==> src/rtl/biu_bus_controller_if.sv <==
// biu_bus_controller_if: EU request, memory handshake and datapath-control bundle
// shared by the BIU sequencer and its surroundings.
interface biu_bus_controller_if;
    logic       eu_req;
    logic       eu_wr;
    logic [2:0] eu_op;
    logic       q_pop;
    logic       flush;
    logic       mem_ready;
    logic       ale;
    logic       rd_wr;
    logic       bus_oe;
    logic [2:0] alu_op;
    logic       ip_en;
    logic       ip_sel;
    logic       q_push;
    logic [2:0] q_count;
    logic       q_full;
    logic       eu_ack;
    logic       bus_err;
    logic       busy;

    modport master (
        input  eu_req, eu_wr, eu_op, q_pop, flush, mem_ready,
        output ale, rd_wr, bus_oe, alu_op, ip_en, ip_sel, q_push, q_count, q_full,
               eu_ack, bus_err, busy
    );

    modport slave (
        output eu_req, eu_wr, eu_op, q_pop, flush, mem_ready,
        input  ale, rd_wr, bus_oe, alu_op, ip_en, ip_sel, q_push, q_count, q_full,
               eu_ack, bus_err, busy
    );
endinterface

==> src/rtl/biu_bus_controller.sv <==
// biu_bus_controller: T1-T4 bus-cycle sequencer arbitrating EU data cycles against
// code prefetch, with instruction-queue occupancy tracking and flush handling.
module biu_bus_controller #(
    parameter int         QUEUE_DEPTH = 6,
    parameter logic [2:0] CODE_OP     = 3'b000,
    parameter int         TW_MAX      = 15
) (
    input logic                  clk,
    input logic                  reset,
    biu_bus_controller_if.master bus
);
    localparam int WW = $clog2(TW_MAX + 1);

    typedef enum logic [2:0] {IDLE, T1, T2, T3, TW, T4} state_t;

    state_t        state, state_nxt;
    logic          cyc_eu, cyc_wr, flushed;
    logic [WW-1:0] wcnt;
    logic [2:0]    count_nxt;
    logic          pop_ok, grant_eu, grant_fetch, timeout, to_t4, fetch_done, mid;

    always_comb begin
        pop_ok      = bus.q_pop && bus.q_count != 3'd0;
        count_nxt   = bus.flush ? 3'd0 : bus.q_count + {2'd0, bus.q_push} - {2'd0, pop_ok};
        // the request still visible during our own ack belongs to the finished cycle
        grant_eu    = bus.eu_req && !(state == T4 && cyc_eu);
        grant_fetch = !bus.flush && int'(count_nxt) < QUEUE_DEPTH;
        timeout     = state == TW && !bus.mem_ready && wcnt == WW'(TW_MAX - 1);
        state_nxt   = (state == IDLE || state == T4) ? ((grant_eu || grant_fetch) ? T1 : IDLE) :
                      state == T1 ? T2 :
                      state == T2 ? T3 :
                      (state == T3 || state == TW) ? ((bus.mem_ready || timeout) ? T4 : TW) :
                      IDLE;
        to_t4       = state_nxt == T4;
        fetch_done  = to_t4 && !cyc_eu && !flushed && !bus.flush;
        mid         = state_nxt != IDLE && state_nxt != T1;
    end

    always_ff @(posedge clk or negedge reset) begin
        if (!reset) begin
            state       <= IDLE;
            cyc_eu      <= 1'b0;
            cyc_wr      <= 1'b0;
            flushed     <= 1'b0;
            wcnt        <= '0;
            bus.ale     <= 1'b0;
            bus.rd_wr   <= 1'b1;
            bus.bus_oe  <= 1'b0;
            bus.alu_op  <= CODE_OP;
            bus.ip_en   <= 1'b0;
            bus.ip_sel  <= 1'b0;
            bus.q_push  <= 1'b0;
            bus.q_count <= 3'd0;
            bus.q_full  <= 1'b0;
            bus.eu_ack  <= 1'b0;
            bus.bus_err <= 1'b0;
            bus.busy    <= 1'b0;
        end else begin
            state <= state_nxt;
            if (state_nxt == T1) begin
                cyc_eu     <= grant_eu;
                cyc_wr     <= grant_eu && bus.eu_wr;
                bus.alu_op <= grant_eu ? bus.eu_op : CODE_OP;
            end
            flushed     <= state != T4 && (flushed || (bus.flush && state != IDLE && !cyc_eu));
            wcnt        <= state == TW ? wcnt + 1'b1 : '0;
            bus.ale     <= state_nxt == T1;
            bus.rd_wr   <= !(cyc_wr && mid);
            bus.bus_oe  <= cyc_wr && mid;
            bus.q_push  <= fetch_done;
            bus.ip_en   <= bus.flush || fetch_done;
            bus.ip_sel  <= bus.flush;
            bus.eu_ack  <= to_t4 && cyc_eu;
            bus.bus_err <= timeout;
            bus.q_count <= count_nxt;
            bus.q_full  <= int'(count_nxt) == QUEUE_DEPTH;
            bus.busy    <= state_nxt != IDLE;
        end
    end
endmodule

==> src/flat_wrapper.sv <==
// flat-port wrapper written by rule: the top's interface ports become plain ports
module biu_bus_controller_flat 
#(
    parameter int         QUEUE_DEPTH = 6,
    parameter logic [2:0] CODE_OP     = 3'b000,
    parameter int         TW_MAX      = 15
)
  (clk, reset, bus_eu_req, bus_eu_wr, bus_eu_op, bus_q_pop, bus_flush, bus_mem_ready, bus_ale, bus_rd_wr, bus_bus_oe, bus_alu_op, bus_ip_en, bus_ip_sel, bus_q_push, bus_q_count, bus_q_full, bus_eu_ack, bus_bus_err, bus_busy);
  biu_bus_controller_if bus_i ();
  input logic clk;
  input logic reset;
  input wire logic [$bits(bus_i.eu_req)-1:0] bus_eu_req;
  input wire logic [$bits(bus_i.eu_wr)-1:0] bus_eu_wr;
  input wire logic [$bits(bus_i.eu_op)-1:0] bus_eu_op;
  input wire logic [$bits(bus_i.q_pop)-1:0] bus_q_pop;
  input wire logic [$bits(bus_i.flush)-1:0] bus_flush;
  input wire logic [$bits(bus_i.mem_ready)-1:0] bus_mem_ready;
  output wire logic [$bits(bus_i.ale)-1:0] bus_ale;
  output wire logic [$bits(bus_i.rd_wr)-1:0] bus_rd_wr;
  output wire logic [$bits(bus_i.bus_oe)-1:0] bus_bus_oe;
  output wire logic [$bits(bus_i.alu_op)-1:0] bus_alu_op;
  output wire logic [$bits(bus_i.ip_en)-1:0] bus_ip_en;
  output wire logic [$bits(bus_i.ip_sel)-1:0] bus_ip_sel;
  output wire logic [$bits(bus_i.q_push)-1:0] bus_q_push;
  output wire logic [$bits(bus_i.q_count)-1:0] bus_q_count;
  output wire logic [$bits(bus_i.q_full)-1:0] bus_q_full;
  output wire logic [$bits(bus_i.eu_ack)-1:0] bus_eu_ack;
  output wire logic [$bits(bus_i.bus_err)-1:0] bus_bus_err;
  output wire logic [$bits(bus_i.busy)-1:0] bus_busy;
  assign bus_i.eu_req = bus_eu_req;
  assign bus_i.eu_wr = bus_eu_wr;
  assign bus_i.eu_op = bus_eu_op;
  assign bus_i.q_pop = bus_q_pop;
  assign bus_i.flush = bus_flush;
  assign bus_i.mem_ready = bus_mem_ready;
  assign bus_ale = bus_i.ale;
  assign bus_rd_wr = bus_i.rd_wr;
  assign bus_bus_oe = bus_i.bus_oe;
  assign bus_alu_op = bus_i.alu_op;
  assign bus_ip_en = bus_i.ip_en;
  assign bus_ip_sel = bus_i.ip_sel;
  assign bus_q_push = bus_i.q_push;
  assign bus_q_count = bus_i.q_count;
  assign bus_q_full = bus_i.q_full;
  assign bus_eu_ack = bus_i.eu_ack;
  assign bus_bus_err = bus_i.bus_err;
  assign bus_busy = bus_i.busy;
  biu_bus_controller #(.QUEUE_DEPTH(QUEUE_DEPTH), .CODE_OP(CODE_OP), .TW_MAX(TW_MAX)) u_core (.clk(clk), .reset(reset), .bus(bus_i));
endmodule
==> config.mk <==
export PLATFORM = ihp-sg13g2
export DESIGN_NAME = biu_bus_controller_flat
export DESIGN_NICKNAME = d
export VERILOG_FILES = /design/src/rtl/biu_bus_controller_if.sv /design/src/rtl/biu_bus_controller.sv /design/src/flat_wrapper.sv
export SDC_FILE = /design/constraint.sdc
export NUM_CORES = 1
export LEC_CHECK = 0
export BUFFER_PORTS_ARGS = -buffer_cell sg13g2_buf_2
export CAP_MARGIN = 10
export CORE_MARGIN = 30
export CORE_UTILIZATION = 54
export CTS_CLUSTER_DIAMETER = 30
export DETAILED_ROUTE_END_ITERATION = 12
export PLACE_DENSITY = 0.8
export SYNTH_ARGS = -nofsm -noshare
export SYNTH_HDL_FRONTEND = slang
export SYNTH_SLANG_ARGS = --single-unit
export TNS_END_PERCENT = 50
==> constraint.sdc <==
create_clock -name clk -period 1.1 [get_ports clk]
set_input_delay 0.22 -clock clk [delete_from_list [all_inputs] [get_ports clk]]
set_output_delay 0.22 -clock clk [all_outputs]
set_load 0.02 [all_outputs]
# Yosys cells after proc, flatten, opt, wreduce, memory -nomap -nowiden
# Cells that the tools add are included.
# totals
register_bits	26
out_inout_bits	16
in_bits	10
wordCells	73
# op_classes
n_mux	9
n_reduce_logical	32
eq_ne	11
addsub	3
magnitude_cmp	1
# ops
operator	count
$mux 3	6
$logic_and 1x1->1	16
$eq 3x2->1 const B	3
$eq 3x3->1 const B	3
$reduce_bool 3->1	3
$eq 3x1->1 const B	2
$logic_not 1->1	6
$logic_or 1x1->1	6
$add 4x1->4 const B	1
$eq 4x4->1 const B	1
$mux 4	1
$add 3x1->3	1
$logic_not 3->1	1
$lt 3x3->1 const B	1
$ne 3x1->1 const B	1
$ne 3x3->1 const B	1
$sub 3x1->3	1
$mux 1	2

# Longest topological paths before layout
# depth
depth_word	14
ltp_mapped	6
depth_no_buf	4

# Worst setup path after synthesis
# No wires, ideal clock.
# synth_timing
path_type	register to register
from	register, netlist name u_core.bus.q_count[0]
to	register, netlist name u_core.bus.alu_op[0]
period_less_slack_ns	1.046
t_required_ns	0.973
stages_incl_launch_ff	6
setup_ns	0.127
arrival_time_ns	0.919
path_slack_ns	0.054
path_buffers	1
cell_sequence	dfrbpq_1 > nor2b_1 > mux2_1 > or3_1 > buf_1 > o21ai_1
# synth_via
elab_chain_len	10
elab_cells_between_ends	11
classes_between	2 x add/sub; 1 x order compare; 1 x eq/ne; 3 x mux; 4 x reduce/logical
# synth_lines
item	line_no	source
parallel branches: the longest is 2 deep, another holds $add 3x1->3	--	
$sub 3x1->3 (*)	biu_bus_controller.sv:24	count_nxt = bus.flush ? 3'd0 : bus.q_count + {2'd0, bus.q_push} - {2'd0, pop_ok};
$mux 3 (*)	biu_bus_controller.sv:24	
$lt 3x3->1 (*)	biu_bus_controller.sv:27	grant_fetch = !bus.flush && int'(count_nxt) < QUEUE_DEPTH;
$logic_and 1x1->1 (*)	biu_bus_controller.sv:27	
$logic_or 1x1->1 (*)	biu_bus_controller.sv:29	state_nxt = (state == IDLE || state == T4) ? ((grant_eu || grant_fetch) ? T1 : IDLE) :
$mux 1 (*)	biu_bus_controller.sv:29	
$mux 3 (*)	biu_bus_controller.sv:29	
$eq 3x1->1 (*)	biu_bus_controller.sv:60	if (state_nxt == T1) begin
# Mark *: on every way between the ends.
# A chain may end at the register's enable or synchronous reset.

# Final worst setup path
# layout_timing
from	register, netlist name u_core.bus.q_count[0]
to	register, netlist name u_core.bus.alu_op[2]
# layout_via
elab_chain_len	10
elab_cells_between_ends	11
classes_between	2 x add/sub; 1 x order compare; 1 x eq/ne; 3 x mux; 4 x reduce/logical
# layout_lines
item	line_no
parallel branches: the longest is 2 deep, another holds $add 3x1->3	--
$sub 3x1->3 (*)	biu_bus_controller.sv:24
$mux 3 (*)	biu_bus_controller.sv:24
$lt 3x3->1 (*)	biu_bus_controller.sv:27
$logic_and 1x1->1 (*)	biu_bus_controller.sv:27
$logic_or 1x1->1 (*)	biu_bus_controller.sv:29
$mux 1 (*)	biu_bus_controller.sv:29
$mux 3 (*)	biu_bus_controller.sv:29
$eq 3x1->1 (*)	biu_bus_controller.sv:60
# Marked as above.

==> impl_metrics.toml <==
[outcome]
status = "finished clean"

[setup_path]
cp-start-kind = "flip-flop"
cp-endpoint = "u_core.bus.alu_op[2]"
crit_start = "u_core.bus.q_count[0]"
critPathArrivalTime_ns = 1.11
reg2regPathDepth = 4
reg2reg_from = "u_core.bus.q_count[0]"
required_ns = 1.17
rr_endpoint = "u_core.bus.alu_op[2]"
crit_fanout = 6
endpoint_kind = "flip-flop"
rrSetupSlack_ns = 0.06
crit_type = "reg2reg"

[sta]
slew-limit-headroom_pct = 91.4
rsz0062_at_grt = "false"
layout_min_cycle_time_ns = 1.04
timing.fmax_mhz = 961
setup_viol = 0
hold_viol_final = 0
drv_slew = 0
skew_ns = 0.00747
drv_fanout = 0
worst_pin_slew_ns = 0.216
final.setup.tns_ns = 0
timing.final.crit_share_pct = 94.6

[power]
power_density_nw_per_um2 = 1050
p_leak_nw = 109
ir_drop_v = 0.00725

[clock_tree]
root_buffer = "buf_2"
post_cts_resized = 0
cts_sinks = 26
path_clk_slew_ns = 0.07
cts_tree = "built"
worstSkewPairLatency_ns = 0.20
ctsHoldBuffers = 0
cts_setup_buffers = 0
numCtsBuffers = 5
h-tree-depth = 2
clock_path_buffers = 2

[placed_design]
place_area_um2 = 2550
io_buffers = 25
hpwlAfterDp_um = 3140
gp_congestion = 0.519

[logic_synthesis]
avgSynthCellArea_um2 = 17.8
syn_inst = 130
synth.net_count = 140
yosys_register_bits = 26
syn_area_um2 = 2310
yosysWarningCount = 1
synth-seq-area-share_pct = 55.1
synth_cell_types = 26

[global_routing]
grt_max_degree = 9
gr-total-overflow = 0
antenna_found_initial = 0
grt.total_usage_pct = 3.44
grt_pass1_vias = 928
grt_pass1_wl_um = 5880

[detailed_routing]
ant_nets = 0
drc = 0
routed_wirelength_um = 3850
drt_iter0_markers = 44
vias_per_cell = 5.65
vias = 961
wl_per_cell_um = 22.7
drt_first_pass_iters = 4

[floorplanning]
ios = 26
die_area_um2 = 15700
fp-row-count = 17
taps = 0
initial_utilization_pct = 55.5
die_h_um = 125
die_w_um = 125
core_um2 = 4160

[final_layout]
mostFrequentLayoutCell = "buf_2"
seq_area_um2 = 1270
final_cell_mix = "30 x buf_2, 26 x dfrbpq_1, 14 x inv_1"
n_antenna_cell = 0
num-fill-cells = 222
syn_to_final_growth_pct = 12.6
design_area_um2 = 2600
drive_above_1_share_pct = 19.4
multiInputGateArea_um2 = 885
nets = 180

[worst_hold_path]
hold_class = "in2reg"

[flow_run]
cap_viol_max_count = 0
[synthesized netlist by cell type, drive strengths merged]
cell | n | share of area, %
nand2b | 4 | 1.6
a21o | 2 | 1.1
buf | 4 | 3.7
nand4 | 3 | 1.4
a221oi | 1 | 0.63
or3 | 1 | 0.55
nor3 | 2 | 0.79
xor2 | 4 | 2.5
inv | 12 | 2.8
a22oi | 2 | 0.94
xnor2 | 3 | 1.9
nand2 | 11 | 3.5
nand3b | 3 | 1.6
a21oi | 8 | 3.1
nor2b | 3 | 1.2
mux2 | 5 | 3.9
o21ai | 13 | 5.1
and2 | 8 | 3.1
dfrbpq | 26 | 55
or2 | 5 | 2.0
nor2 | 10 | 3.3
[state kept, by name (all words and copies together) (netlist names), 3 cells and up]
signal	flops
u_core.bus.alu_op	3
u_core.bus.q_count	3
u_core.state	3
u_core.wcnt	4
[worst max-delay path: stages (launching register included)]
cell	delay (ns)
dfrbpq_1	0.23
nor2b_1	0.16
mux2_1	0.19
or3_1	0.22
o21ai_1	0.11
[layer usage]
metal   global-route usage, %  wire [um]
Metal2                   9.32       2160
Metal4                      0         57
Metal3                   4.95       1640
Metal5                      0          0
[power breakdown]
group / switching, mW / total, mW / internal, mW
logic: 0.409 / 0.760 / 0.351
clock network: 0.176 / 0.273 / 0.0967
registers: 0.116 / 1.71 / 1.59
total: 0.701 / 2.74 / 2.04
[how the worst min path moves through the flow]
| stage | start | to | depth (start not counted) |
|---|---|---|---|
| after floorplan | bus_flush | u_core.bus.ip_sel | 0 |
| after global placement | u_core.flushed | u_core.flushed | 2 |
| after detailed placement | u_core.flushed | u_core.flushed | 2 |
| after CTS | bus_mem_ready | u_core.bus.bus_err | 2 |
| after global routing | bus_mem_ready | u_core.bus.bus_err | 2 |
| final | bus_mem_ready | u_core.bus.bus_err | 2 |
[layout make-up]
class                   instances  share of cell area, %
inverters                      12                   2.51
clock inverters                 2                  0.418
multi-input cells              88                   34.0
repair buffers                 37                   12.3
flip-flops and latches         26                   49.0
clock buffers                   5                   1.74
[cells by family (layout without fill, tap and decap cells)]
| group | count (synthesis) | count (layout) | synth area share (%) |
|---|---|---|---|
| buffers and inverters | 16 | 56 | 6.52 |
| AOI/OAI and AO/OA | 26 | 26 | 10.9 |
| muxes | 5 | 5 | 3.93 |
| and+or+nand+nor | 50 | 50 | 19.1 |
| DFF | 26 | 26 | 55.1 |
| xor gates and xnor gates | 7 | 7 | 4.40 |
[stage by stage]
stage	instances	setup WS [ns]	power [mW]	hold slack, ns	utilization [%]
after floorplan	130	0.0536	2.33	0.252	-
after detailed placement	163	0.0334	2.50	0.295	61.1
after global routing	170	0.000802	2.87	0.126	62.5
after global placement	163	0.0900	2.46	0.287	61.1
final	170	0.0595	2.74	0.139	62.5
after CTS	170	0.0468	2.76	0.132	62.5
Note: power is estimated with default switching activity, not from simulation.
